===== config.mk =====
export PLATFORM = ihp-sg13g2
export DESIGN_NAME = wb_stage_flat
export DESIGN_NICKNAME = d
export VERILOG_FILES = /design/src/rtl/wb_stage_pkg.sv /design/src/rtl/wb_stage_if.sv /design/src/rtl/wb_port_merge.sv /design/src/rtl/wb_stage.sv /design/src/flat_wrapper.sv
export SDC_FILE = /design/constraint.sdc
export NUM_CORES = 1
export LEC_CHECK = 0
export BUFFER_PORTS_ARGS = -buffer_cell sg13g2_buf_2
export CORE_MARGIN = 24
export CORE_UTILIZATION = 51
export CTS_BUF_LIST = sg13g2_buf_2 sg13g2_buf_4 sg13g2_buf_8
export DETAILED_ROUTE_END_ITERATION = 6
export MAX_ROUTING_LAYER = Metal4
export PLACE_DENSITY_LB_ADDON = 0.15
export SYNTH_ARGS = -nofsm -noshare
export SYNTH_HDL_FRONTEND = slang
export SYNTH_SLANG_ARGS = --single-unit

===== constraint.sdc =====
create_clock -name clk -period 1.73 [get_ports clk]
set_input_delay 0.519 -clock clk [delete_from_list [all_inputs] [get_ports clk]]
set_output_delay 0.519 -clock clk [all_outputs]
set_load 0.005 [all_outputs]

===== src/rtl/wb_stage_pkg.sv =====
// Shared types and constants for the writeback stage: op selectors, FSM
// states and default widths of the register-file interface.
package wb_stage_pkg;

   localparam int WB_DW = 16;
   localparam int WB_AW = 4;
   localparam int WB_CW = 16;

   localparam logic [1:0] WB_NONE = 2'b00;
   localparam logic [1:0] WB_ALU  = 2'b01;
   localparam logic [1:0] WB_LOAD = 2'b10;
   localparam logic [1:0] WB_DUAL = 2'b11;

   typedef enum logic {
      IDLE    = 1'b0,
      WAIT_LD = 1'b1
   } wb_state_t;

endpackage


===== src/rtl/wb_stage_if.sv =====
// Bundle between memory stage, load-data return, register-file write ports
// and hazard/decode status. The slave side is the writeback stage itself.
interface wb_stage_if
   import wb_stage_pkg::*;
#(
   parameter int DW = WB_DW,
   parameter int AW = WB_AW,
   parameter int CW = WB_CW
) ();

   logic          in_valid;
   logic          in_ready;
   logic [1:0]    wb_sel;
   logic [AW-1:0] rd_a;
   logic [AW-1:0] rd_b;
   logic [DW-1:0] res_a;
   logic [DW-1:0] res_b;
   logic          mem_rvalid;
   logic [DW-1:0] mem_rdata;
   logic          w_enable1;
   logic          w_enable2;
   logic [AW-1:0] addr1;
   logic [AW-1:0] addr2;
   logic [DW-1:0] d1writeback;
   logic [DW-1:0] d2writeback;
   logic          ld_pending;
   logic [AW-1:0] ld_rd;
   logic [CW-1:0] retire_cnt;
   logic          stray_rvalid;

   modport master (
      output in_valid, wb_sel, rd_a, rd_b, res_a, res_b, mem_rvalid, mem_rdata,
      input  in_ready, w_enable1, w_enable2, addr1, addr2, d1writeback,
             d2writeback, ld_pending, ld_rd, retire_cnt, stray_rvalid
   );

   modport slave (
      input  in_valid, wb_sel, rd_a, rd_b, res_a, res_b, mem_rvalid, mem_rdata,
      output in_ready, w_enable1, w_enable2, addr1, addr2, d1writeback,
             d2writeback, ld_pending, ld_rd, retire_cnt, stray_rvalid
   );

endinterface


===== src/rtl/wb_port_merge.sv =====
// Combinational write-port shaping: resolves same-address dual writes in
// favour of the secondary result and zeroes every idle port.
module wb_port_merge #(
   parameter int DW = 16,
   parameter int AW = 4
) (
   input  logic          i_req1,
   input  logic          i_req2,
   input  logic [AW-1:0] i_addr1,
   input  logic [AW-1:0] i_addr2,
   input  logic [DW-1:0] i_data1,
   input  logic [DW-1:0] i_data2,
   output logic          o_en1,
   output logic          o_en2,
   output logic [AW-1:0] o_addr1,
   output logic [AW-1:0] o_addr2,
   output logic [DW-1:0] o_data1,
   output logic [DW-1:0] o_data2
);

   logic w_collide;

   assign w_collide = i_req1 && i_req2 && (i_addr1 == i_addr2);

   always_comb begin
      // NOTE: every output gets a default first so no path leaves one unassigned (no latch).
      o_en1   = 1'b0;
      o_en2   = 1'b0;
      o_addr1 = '0;
      o_addr2 = '0;
      o_data1 = '0;
      o_data2 = '0;
      if (i_req1) begin
         o_en1 = 1'b1;
         if (w_collide) begin
            o_addr1 = i_addr2;
            o_data1 = i_data2;
         end else begin
            o_addr1 = i_addr1;
            o_data1 = i_data1;
         end
      end
      // Port 2 only ever rides alongside port 1, and never to the same register.
      if (i_req1 && i_req2 && !w_collide) begin
         o_en2   = 1'b1;
         o_addr2 = i_addr2;
         o_data2 = i_data2;
      end
   end

endmodule


===== src/rtl/wb_stage.sv =====
// Writeback stage: accepts retiring ops, waits for load data and drives
// one-cycle registered write pulses into the register file.
module wb_stage
   import wb_stage_pkg::*;
#(
   parameter int DW = WB_DW,
   parameter int AW = WB_AW,
   parameter int CW = WB_CW
) (
   input  logic     clk,
   input  logic     rst,
   wb_stage_if.slave bus
);

   wb_state_t     r_state;
   wb_state_t     w_next_state;

   logic          w_accept;
   logic          w_ld_done;
   logic          w_retire;
   logic          w_req1;
   logic          w_req2;
   logic [AW-1:0] w_addr1;
   logic [DW-1:0] w_data1;

   logic          w_m_en1;
   logic          w_m_en2;
   logic [AW-1:0] w_m_addr1;
   logic [AW-1:0] w_m_addr2;
   logic [DW-1:0] w_m_data1;
   logic [DW-1:0] w_m_data2;

   logic          r_en1;
   logic          r_en2;
   logic [AW-1:0] r_addr1;
   logic [AW-1:0] r_addr2;
   logic [DW-1:0] r_data1;
   logic [DW-1:0] r_data2;
   logic [AW-1:0] r_ld_rd;
   logic [CW-1:0] r_retire_cnt;
   logic          r_stray;

   assign bus.in_ready = (r_state == IDLE) && !rst;
   assign w_accept     = bus.in_valid && bus.in_ready;
   assign w_ld_done    = (r_state == WAIT_LD) && bus.mem_rvalid;

   // Load completion and a new accept are exclusive by state, so they share port 1.
   assign w_req1   = w_ld_done || (w_accept && (bus.wb_sel == WB_ALU || bus.wb_sel == WB_DUAL));
   assign w_req2   = w_accept && (bus.wb_sel == WB_DUAL);
   assign w_addr1  = w_ld_done ? r_ld_rd : bus.rd_a;
   assign w_data1  = w_ld_done ? bus.mem_rdata : bus.res_a;
   assign w_retire = w_ld_done || (w_accept && (bus.wb_sel != WB_LOAD));

   wb_port_merge #(.DW(DW), .AW(AW)) u_merge (
      .i_req1  (w_req1),
      .i_req2  (w_req2),
      .i_addr1 (w_addr1),
      .i_addr2 (bus.rd_b),
      .i_data1 (w_data1),
      .i_data2 (bus.res_b),
      .o_en1   (w_m_en1),
      .o_en2   (w_m_en2),
      .o_addr1 (w_m_addr1),
      .o_addr2 (w_m_addr2),
      .o_data1 (w_m_data1),
      .o_data2 (w_m_data2)
   );

   always_ff @(posedge clk) begin
      // NOTE: sequential state uses non-blocking assignment so all flops update together.
      if (rst) r_state <= IDLE;
      else     r_state <= w_next_state;
   end

   always_comb begin
      w_next_state = r_state;
      case (r_state)
         IDLE:    if (w_accept && bus.wb_sel == WB_LOAD) w_next_state = WAIT_LD;
         WAIT_LD: if (bus.mem_rvalid)                    w_next_state = IDLE;
         default: w_next_state = IDLE;
      endcase
   end

   always_ff @(posedge clk) begin
      if (rst) begin
         r_en1        <= 1'b0;
         r_en2        <= 1'b0;
         r_addr1      <= '0;
         r_addr2      <= '0;
         r_data1      <= '0;
         r_data2      <= '0;
         r_ld_rd      <= '0;
         r_retire_cnt <= '0;
         r_stray      <= 1'b0;
      end else begin
         r_en1   <= w_m_en1;
         r_en2   <= w_m_en2;
         r_addr1 <= w_m_addr1;
         r_addr2 <= w_m_addr2;
         r_data1 <= w_m_data1;
         r_data2 <= w_m_data2;
         if (w_retire) r_retire_cnt <= r_retire_cnt + CW'(1);
         if (w_accept && bus.wb_sel == WB_LOAD) r_ld_rd <= bus.rd_a;
         else if (w_ld_done)                    r_ld_rd <= '0;
         // A response with no load outstanding is flagged, never written.
         if (r_state == IDLE && bus.mem_rvalid) r_stray <= 1'b1;
      end
   end

   assign bus.w_enable1    = r_en1;
   assign bus.w_enable2    = r_en2;
   assign bus.addr1        = r_addr1;
   assign bus.addr2        = r_addr2;
   assign bus.d1writeback  = r_data1;
   assign bus.d2writeback  = r_data2;
   assign bus.ld_pending   = (r_state == WAIT_LD);
   assign bus.ld_rd        = r_ld_rd;
   assign bus.retire_cnt   = r_retire_cnt;
   assign bus.stray_rvalid = r_stray;

endmodule


===== src/flat_wrapper.sv =====
// flat-port wrapper written by rule: the top's interface ports become plain ports
module wb_stage_flat import wb_stage_pkg::*;
#(
   parameter int DW = WB_DW,
   parameter int AW = WB_AW,
   parameter int CW = WB_CW
)
  (clk, rst, bus_in_valid, bus_wb_sel, bus_rd_a, bus_rd_b, bus_res_a, bus_res_b, bus_mem_rvalid, bus_mem_rdata, bus_in_ready, bus_w_enable1, bus_w_enable2, bus_addr1, bus_addr2, bus_d1writeback, bus_d2writeback, bus_ld_pending, bus_ld_rd, bus_retire_cnt, bus_stray_rvalid);
  wb_stage_if #(.DW(DW), .AW(AW), .CW(CW)) bus_i ();
  input  logic clk;
  input  logic rst;
  input wire logic [$bits(bus_i.in_valid)-1:0] bus_in_valid;
  input wire logic [$bits(bus_i.wb_sel)-1:0] bus_wb_sel;
  input wire logic [$bits(bus_i.rd_a)-1:0] bus_rd_a;
  input wire logic [$bits(bus_i.rd_b)-1:0] bus_rd_b;
  input wire logic [$bits(bus_i.res_a)-1:0] bus_res_a;
  input wire logic [$bits(bus_i.res_b)-1:0] bus_res_b;
  input wire logic [$bits(bus_i.mem_rvalid)-1:0] bus_mem_rvalid;
  input wire logic [$bits(bus_i.mem_rdata)-1:0] bus_mem_rdata;
  output wire logic [$bits(bus_i.in_ready)-1:0] bus_in_ready;
  output wire logic [$bits(bus_i.w_enable1)-1:0] bus_w_enable1;
  output wire logic [$bits(bus_i.w_enable2)-1:0] bus_w_enable2;
  output wire logic [$bits(bus_i.addr1)-1:0] bus_addr1;
  output wire logic [$bits(bus_i.addr2)-1:0] bus_addr2;
  output wire logic [$bits(bus_i.d1writeback)-1:0] bus_d1writeback;
  output wire logic [$bits(bus_i.d2writeback)-1:0] bus_d2writeback;
  output wire logic [$bits(bus_i.ld_pending)-1:0] bus_ld_pending;
  output wire logic [$bits(bus_i.ld_rd)-1:0] bus_ld_rd;
  output wire logic [$bits(bus_i.retire_cnt)-1:0] bus_retire_cnt;
  output wire logic [$bits(bus_i.stray_rvalid)-1:0] bus_stray_rvalid;
  assign bus_i.in_valid = bus_in_valid;
  assign bus_i.wb_sel = bus_wb_sel;
  assign bus_i.rd_a = bus_rd_a;
  assign bus_i.rd_b = bus_rd_b;
  assign bus_i.res_a = bus_res_a;
  assign bus_i.res_b = bus_res_b;
  assign bus_i.mem_rvalid = bus_mem_rvalid;
  assign bus_i.mem_rdata = bus_mem_rdata;
  assign bus_in_ready = bus_i.in_ready;
  assign bus_w_enable1 = bus_i.w_enable1;
  assign bus_w_enable2 = bus_i.w_enable2;
  assign bus_addr1 = bus_i.addr1;
  assign bus_addr2 = bus_i.addr2;
  assign bus_d1writeback = bus_i.d1writeback;
  assign bus_d2writeback = bus_i.d2writeback;
  assign bus_ld_pending = bus_i.ld_pending;
  assign bus_ld_rd = bus_i.ld_rd;
  assign bus_retire_cnt = bus_i.retire_cnt;
  assign bus_stray_rvalid = bus_i.stray_rvalid;
  wb_stage #(.DW(DW), .AW(AW), .CW(CW)) u_core (.clk(clk), .rst(rst), .bus(bus_i));
endmodule

==> flow_summary.ini, run 1 <==
[status]
status = finished with violations
violations = fanout limit

[cts]
clock_sinks = 64
clk_pin_slew_worst_paths_ns = 0.03
cts_tree = built
clockBufferDepth = 2
cts_root_buf = buf_4
clkLatencyLatePin_ns = 0.33
cts_buffers = 17
cts_resized = 0
hold_buffers = 0
h-tree-depth = 4
cts_setup_buffers = 0

[critical_path]
critPathArrivalTime_ns = 0.83
cp_slowest_cell = buf_2
cp_common_cell = buf_2
cp_max_fo = 7
start_kind = input port
worst-path-buf-inv = 2
worst_setup_path_end_kind = output port
worst_path_largest_cell_delay_ns = 0.12
path_cells = buf_2 > nor2_2 > buf_2
crit_type = in -> out
crit_family = buffers and inverters
worstPathRequired_ns = 1.21

[timing]
worstMarginPinSlew_ns = 0.2740
fmax_ghz = 0.7398
setup_tns_ns = 0
fin_worst_skew_ns = 0.002453
hold_violations = 0
rsz0062_at_grt = no
maxSlewHeadroom_pct = 89.07
setup_viol_count_final = 0
drv_fanout = 1
final_max_slew_viol_count = 0
period_needed_ns = 1.352
final.period_utilization_pct = 78.14

[layout]
fin_cells = 507
regArea_sq_um = 3135
multiInputGateArea_sq_um = 2063
area_growth_pct = 37.92
final_common_cell = buf_2
final_area_sq_um = 7444
final_cell_mix = buf_2 (127), dfrbpq_1 (64), tiehi (64)
antennaDiodeCount = 0
drive_above_1_share_pct = 29.78
nets = 571
final_util_pct = 73.74
nFillCells = 468

[global_route]
grt_pass1_vias = 2628
track_usage_pct = 10.97
gr-total-overflow = 0
antenna_found_initial = 0
grt_max_degree = 17
grt_pass1_wl_um = 19120

[place]
io_buffers = 126
dp.cells = 490
gp_congestion = 0.6634
dp.final_hpwl_um = 10760
placed_cell_area_sq_um = 7053

[synthesis]
ys_types = 32
syn_avg_cell_area_sq_um = 18.49
synth.cell_area_sq_um = 5398
seq_area_frac_synth_pct = 58.08
yosys_warnings = 1
synthCells = 292
synth_seq_cells = 64

[drt]
metal3_length_um = 5031
vias = 2528
drt_wl_total_um = 12800
dr_wl_metal4_um = 144
ant_nets = 0
dr.pass1.iters = 4
routed_via_density = 4.986
drt-metal2-wl_um = 7625
drtIter0Drc = 175
drc = 0
wl_per_cell_um = 25.25

[floorplan]
die_y_um = 150.9
ios = 127
nWellTaps = 0
initial_core_util_pct = 53.47
die_w_um = 150.9
coreArea_sq_um = 10100
rows = 26
die_area_sq_um = 22760

[run]
drv_cap = 0

[worst_hold_path]
hp-class = reg -> reg

[power]
powerDensity_nw_per_um2 = 445.3
ir_worst_vdd_mv = 6.291
p_leak_uw = 0.2104
-- worst paths after layout --
kind	startpoint	endpoint	slack, ns	cells past startpoint
setup / recovery	rst	bus_in_ready	0.38	3
hold / removal	u_core.bus.stray_rvalid	u_core.bus.stray_rvalid	0.29	2
setup reg to reg	u_core.bus.ld_pending	u_core.bus.d1writeback[2]	0.45	6
hold reg to reg	u_core.bus.stray_rvalid	u_core.bus.stray_rvalid	0.29	2
-- synthesized netlist by cell type --
master | number | share of area [%]
nor2_1 | 33 | 4.4
buf_8 | 1 | 0.44
and4_1 | 1 | 0.27
nand3_1 | 10 | 1.7
buf_2 | 3 | 0.50
mux2_1 | 8 | 2.7
o21ai_1 | 18 | 3.0
nand2b_1 | 18 | 3.0
nand2b_2 | 1 | 0.27
or4_1 | 1 | 0.27
xor2_1 | 8 | 2.2
nor4_2 | 2 | 0.81
a21o_1 | 2 | 0.47
nor3_1 | 1 | 0.17
and2_1 | 22 | 3.7
dfrbpq_1 | 64 | 58
and3_1 | 2 | 0.47
inv_1 | 6 | 0.61
nand4_1 | 4 | 0.81
buf_4 | 1 | 0.27
nand3b_1 | 2 | 0.47
nand2_1 | 19 | 2.6
buf_1 | 13 | 1.7
a21oi_1 | 17 | 2.9
nor2_2 | 1 | 0.20
or2_1 | 2 | 0.34
a21oi_2 | 1 | 0.27
nand2_2 | 1 | 0.20
a221oi_1 | 16 | 4.3
xnor2_1 | 6 | 1.6
tiehi | 1 | 0.13
nor2b_1 | 7 | 1.2
-- logic make-up (layout without fill, tap and decap cells) --
| logic type | after synthesis | in the layout | synth area share (%) |
|---|---|---|---|
| XOR/XNOR | 14 | 14 | 3.765 |
| buffers and inverters | 24 | 176 | 3.563 |
| AND/OR/NAND/NOR | 127 | 127 | 20.84 |
| other | 1 | 64 | 0.1345 |
| flip-flops | 64 | 64 | 58.08 |
| multiplexers | 8 | 8 | 2.689 |
| AO/OA/AOI/OAI | 54 | 54 | 10.92 |
-- registers in the layout, summed over array words and instances, names as in the netlist --
register	flops
u_core.bus.stray_rvalid	1
u_core.bus.addr2	4
u_core.bus.ld_pending	1
u_core.bus.d1writeback	16
u_core.bus.w_enable2	1
u_core.bus.d2writeback	16
u_core.bus.addr1	4
u_core.bus.ld_rd	4
u_core.bus.w_enable1	1
u_core.bus.retire_cnt	16
-- layout make-up --
class                      instances  share of cell area, %
multi-input combinational        203                  27.71
tie                               64                  6.239
clock buffer                      17                  5.264
timing repair buffer             153                  18.23
sequential                        64                  42.12
inverter                           6                 0.4387
-- metrics by stage --
step	worst slack [ns]	total power (uW)	hold WS [ns]
after CTS	0.3797	3333	0.2958
after detailed placement	0.07569	2246	0.2768
after global placement	0.1062	2241	0.2732
after global routing	0.3150	3417	0.3257
final	0.3782	3315	0.2940
after floorplan	0.3236	2145	0.2693
-- tightest hold or removal path, stage by stage, from the launching register on --
cell	delay, ns
dfrbpq_1	0.18
a21oi_1	0.05
nor2_1	0.04
-- routing by layer --
layer	part of all wire, %	global-route usage [%]
Metal5	0	-
Metal4	1.1	0
Metal3	39	10.88
Metal2	60	22.05
-- power by group --
part	total [uW]	internal (uW)	switching [uW]
Combinational	183	87.9	95.4
Clock	1090	694	391
Sequential	2050	2040	7.64
Note: power is estimated with default switching activity, not from simulation.
==> run 2, diff against run 1 <==
==> constraint.sdc (replaced) <==
create_clock -name clk -period 1.42 [get_ports clk]
set_input_delay 0.426 -clock clk [delete_from_list [all_inputs] [get_ports clk]]
set_output_delay 0.426 -clock clk [all_outputs]
set_load 0.005 [all_outputs]
==> run 2 against run 1 <==
Against the previous run:
- the flow still finishes with violations (fanout limit)
- clock skew up 0.0020 ns
- worst hold slack worse by 0.040 ns
- flip-flop and latch count unchanged
- utilization up 0.86 points
- sequential power up 21%
- first-iteration DRC count up 13%
- highest routed layer unchanged
==> flow_summary.ini, run 2 (synthesis gave the netlist of run 1 again) <==
[timing]
setup_viol_count_final = 0
period_needed_ns = 1.272
drv_fanout = 1
rsz0062_at_grt = no
hold_violations = 0
worstMarginPinSlew_ns = 0.2626
fin_worst_skew_ns = 0.004447
fin_ws_ns = 0.1480
final.period_utilization_pct = 89.57
final_max_slew_viol_count = 0
fmax_ghz = 0.7862
maxSlewHeadroom_pct = 89.53

[critical_path]
worst_setup_path_end_kind = output port
critPathArrivalTime_ns = 0.85
worstReg2RegStart = u_core.bus.ld_rd[3]
cp_max_fo = 6
worstPathRequired_ns = 0.99
worst-r2r-cell-count = 6
start_kind = register
r2r_end = u_core.bus.d1writeback[7]
crit_type = reg -> out
rrSetupSlack_ns = 0.25

[drt]
metal3_length_um = 4963
vias = 2667
drc = 0
routed_via_density = 5.189
drtIter0Drc = 197
dr_wl_metal4_um = 289
dr.pass1.iters = 4
drt-metal2-wl_um = 7743
ant_nets = 0
wl_per_cell_um = 25.29
drt_wl_total_um = 13000

[floorplan]
die_area_sq_um = 22760
nWellTaps = 0
ios = 127
die_w_um = 150.9
rows = 26
coreArea_sq_um = 10100
initial_core_util_pct = 53.47
die_y_um = 150.9

[layout]
final_cell_mix = buf_2 (130), dfrbpq_1 (64), tiehi (64)
drive_above_1_share_pct = 30.54
area_growth_pct = 39.53
antennaDiodeCount = 0
nets = 578
final_common_cell = buf_2
final_area_sq_um = 7532
nFillCells = 455

[worst_hold_path]
hp-class = in -> reg
holdPathStages = 2
hp-start = bus_res_b[1]
hold_path_end = u_core.bus.d2writeback[1]

[place]
io_buffers = 126
dp_slack_ns = -0.02744
gp_congestion = 0.6628
placed_cell_area_sq_um = 7140
dp.final_hpwl_um = 10860

[cts]
cts_buffers = 17
h-tree-depth = 4
cts_setup_buffers = 0
cts_resized = 0
clk_pin_slew_worst_paths_ns = 0.03
cts_tree = built
clockBufferDepth = 2
clock_sinks = 64
cts_root_buf = buf_4
clkLatencyLatePin_ns = 0.33
hold_buffers = 0

[global_route]
gr-total-overflow = 0
grtUsagemetal2_pct = 22.70
grt_pass1_vias = 2649
gr-max-usage-layer = Metal2
track_usage_pct = 11.06
grt_pass1_wl_um = 19090
grt_max_degree = 17
grtUsagemetal3_pct = 10.60
use_metal4_pct = 0
antenna_found_initial = 0

[status]
status = finished with violations
violations = fanout limit

[run]
drv_cap = 0

[power]
p_leak_uw = 0.2093
powerDensity_nw_per_um2 = 536.7
ir_worst_vdd_mv = 7.069
-- run 2: worst max path at each step --
stage | to | from | cells past startpoint | slack, ns
floorplan | u_core.bus.d1writeback[0] | bus_rd_a[2] | 7 | 0.11
global placement | u_core.bus.d1writeback[9] | bus_rd_b[2] | 7 | 0.03
detailed placement | u_core.bus.d1writeback[7] | bus_rd_b[2] | 7 | -0.03
CTS | bus_in_ready | u_core.bus.ld_pending | 3 | 0.14
global route | bus_in_ready | u_core.bus.ld_pending | 3 | 0.07
finish | bus_in_ready | u_core.bus.ld_pending | 3 | 0.15
-- run 2: layout make-up --
| type | instances | area [sq um] | share of cell area, % |
|---|---|---|---|
| Timing Repair Buffer | 160 | 1444 | 19.18 |
| Tie cell | 64 | 464.5 | 6.167 |
| Multi-Input combinational cell | 203 | 2063 | 27.39 |
| Inverter | 6 | 32.66 | 0.4336 |
| Clock buffer | 17 | 391.9 | 5.204 |
| Sequential cell | 64 | 3135 | 41.63 |
-- run 2: critical path, stage by stage (launching register included) --
cell and delay [ns]:
dfrbpq_1 0.23, nor2_2 0.09, buf_1 0.10, buf_2 0.09
-- run 2: routing by layer --
metal | vias up | share of wire, %
Metal1 | 1435 | -
Metal2 | 1164 | 60
Metal3 | 68 | 38
Metal4 | 0 | 2.2
Metal5 | - | 0
-- run 2: where the power goes --
part	switching, uW	total (uW)	internal (uW)
Sequential	10.0	2490	2480
Combinational	116	227	110
Clock	476	1320	846
-- run 2: per-stage QoR --
| step | instances | total power (uW) | hold slack [ns] | utilization, % | TNS (ns) |
|---|---|---|---|---|---|
| after floorplan | 355 | 2613 | 0.2693 | - | 0 |
| after global placement | 497 | 2733 | 0.2760 | 70.72 | 0 |
| after detailed placement | 497 | 2741 | 0.3272 | 70.72 | -0.1066 |
| after CTS | 514 | 4065 | 0.2426 | 74.60 | 0 |
| after global routing | 514 | 4177 | 0.2330 | 74.60 | 0 |
| final | 514 | 4043 | 0.2541 | 74.60 | 0 |
==> run 3, diff against run 2 <==
--- a/config.mk
+++ b/config.mk
@@ -7,8 +7,7 @@
 export LEC_CHECK = 0
 export BUFFER_PORTS_ARGS = -buffer_cell sg13g2_buf_2
 export CORE_MARGIN = 24
-export CORE_UTILIZATION = 51
-export CTS_BUF_LIST = sg13g2_buf_2 sg13g2_buf_4 sg13g2_buf_8
+export CORE_UTILIZATION = 45
 export DETAILED_ROUTE_END_ITERATION = 6
 export MAX_ROUTING_LAYER = Metal4
 export PLACE_DENSITY_LB_ADDON = 0.15
==> run 3 against run 2 <==
Against the previous run:
- flip-flop and latch count unchanged
- first-iteration DRC count down 28%
- critical path type unchanged
- die area up 9.0%
- final cell count up 0.58%
- largest power group unchanged
- worst hold slack better by 0.0036 ns
- the flow still finishes with violations (fanout limit)
==> flow_summary.ini, run 3 (synthesis gave the netlist of run 1 again) <==
[floorplan]
rows = 28
ios = 127
coreArea_sq_um = 11580
die_area_sq_um = 24810
nWellTaps = 0
initial_core_util_pct = 46.60
die_w_um = 157.5
die_y_um = 157.5

[power]
p_leak_uw = 0.2918
swShare_pct = 14.73
p_sw_uw = 594.3
p_int_uw = 3440
clockPowerShare_pct = 32.7
powerDensity_nw_per_um2 = 532.9
pwr-share-comb_pct = 5.5
p_seq_share_pct = 61.8
ir_worst_vdd_mv = 8.067

[timing]
worstMarginPinSlew_ns = 0.2778
fmax_ghz = 0.8046
drv_fanout = 1
hold_violations = 0
maxSlewHeadroom_pct = 88.92
final.period_utilization_pct = 87.52
setup_viol_count_final = 0
setup_tns_ns = 0
fin_worst_skew_ns = 0.002063
final_max_slew_viol_count = 0
rsz0062_at_grt = no
period_needed_ns = 1.243
fin_ws_ns = 0.1772

[drt]
routed_via_density = 4.899
wl_per_cell_um = 24.36
vias = 2533
ant_nets = 0
dr_wl_metal4_um = 134
drc = 0
drt-metal2-wl_um = 7515
drt_wl_total_um = 12600
dr.pass1.iters = 4
metal3_length_um = 4945
drtIter0Drc = 142

[critical_path]
critPathArrivalTime_ns = 0.82
start_kind = register
worstReg2RegStart = u_core.bus.ld_rd[3]
worst_setup_path_end_kind = output port
crit_type = reg -> out
cp_max_fo = 6
rrSetupSlack_ns = 0.24
r2r_end = u_core.bus.d1writeback[2]
worstPathRequired_ns = 0.99
worst-r2r-cell-count = 6

[global_route]
grt_max_degree = 17
gr-total-overflow = 0
grt_pass1_vias = 2717
grt_pass1_wl_um = 18820
track_usage_pct = 9.786
antenna_found_initial = 0

[layout]
final_area_sq_um = 7571
antennaDiodeCount = 0
final_util_pct = 65.37
final_common_cell = buf_2
drive_above_1_share_pct = 30.75
area_growth_pct = 40.27
final_cell_mix = buf_2 (131), dfrbpq_1 (64), tiehi (64)
nets = 581

[cts]
cts_root_buf = buf_4
cts_resized = 0
clk_pin_slew_worst_paths_ns = 0.03
clock_sinks = 64
hold_buffers = 0
cts_tree = built
h-tree-depth = 4
cts_setup_buffers = 0
clkLatencyLatePin_ns = 0.32
cts_buffers = 17
clockBufferDepth = 2

[worst_hold_path]
hp-start = bus_res_b[6]
hold_path_end = u_core.bus.d2writeback[6]
hp-class = in -> reg
holdPathStages = 2

[run]
drv_cap = 0

[place]
placed_cell_area_sq_um = 7180
io_buffers = 126
dp.final_hpwl_um = 10630
dp_slack_ns = -0.04832
gp_congestion = 0.6521

[status]
violations = fanout limit
status = finished with violations
## run 3: cell count changes in the layout (fill, tap and decap cells not counted), sizes merged
cell  change
buf       +3
## run 3: worst max-delay path by stage
stage                               start                   endpoint
finish              u_core.bus.ld_pending               bus_in_ready
floorplan                     bus_rd_a[2]  u_core.bus.d1writeback[0]
detailed placement            bus_rd_b[2]  u_core.bus.d1writeback[2]
global route        u_core.bus.ld_pending               bus_in_ready
global placement              bus_rd_a[3]  u_core.bus.d1writeback[9]
CTS                 u_core.bus.ld_pending               bus_in_ready
## run 3: cell type report
class | count | area, sq um
Fill cell | 607 | 4012
Sequential cell | 64 | 3135
Multi-Input combinational cell | 203 | 2063
Timing Repair Buffer | 163 | 1484
Tie cell | 64 | 464.5
Clock buffer | 17 | 391.9
Inverter | 6 | 32.66
## run 3: metrics by stage
step / cells / total power, uW / hold slack, ns
final: 517 / 4035 / 0.2576
after global routing: 517 / 4172 / 0.2356
after CTS: 517 / 4072 / 0.2451
after detailed placement: 500 / 2740 / 0.2982
after global placement: 500 / 2736 / 0.3008
after floorplan: 355 / 2613 / 0.2693
## run 3: power by group through the flow
stage	clock (uW)	combinational, uW	sequential [uW]
after floorplan	0	96.9	2520
after global placement	0	219	2520
after detailed placement	0	224	2520
after CTS	1350	224	2490
after global routing	1430	252	2490
final	1320	224	2490
## run 3: critical path, stage by stage (launching register included)
cell and delay [ns]:
dfrbpq_1 0.22, nor2_2 0.09, buf_1 0.10, buf_2 0.09
## run 3: layer usage
| layer | GRT usage, % | share of wire [%] |
|---|---|---|
| Metal4 | 0 | 1.1 |
| Metal2 | 19.67 | 60 |
| Metal3 | 9.709 | 39 |
| Metal5 | - | 0 |
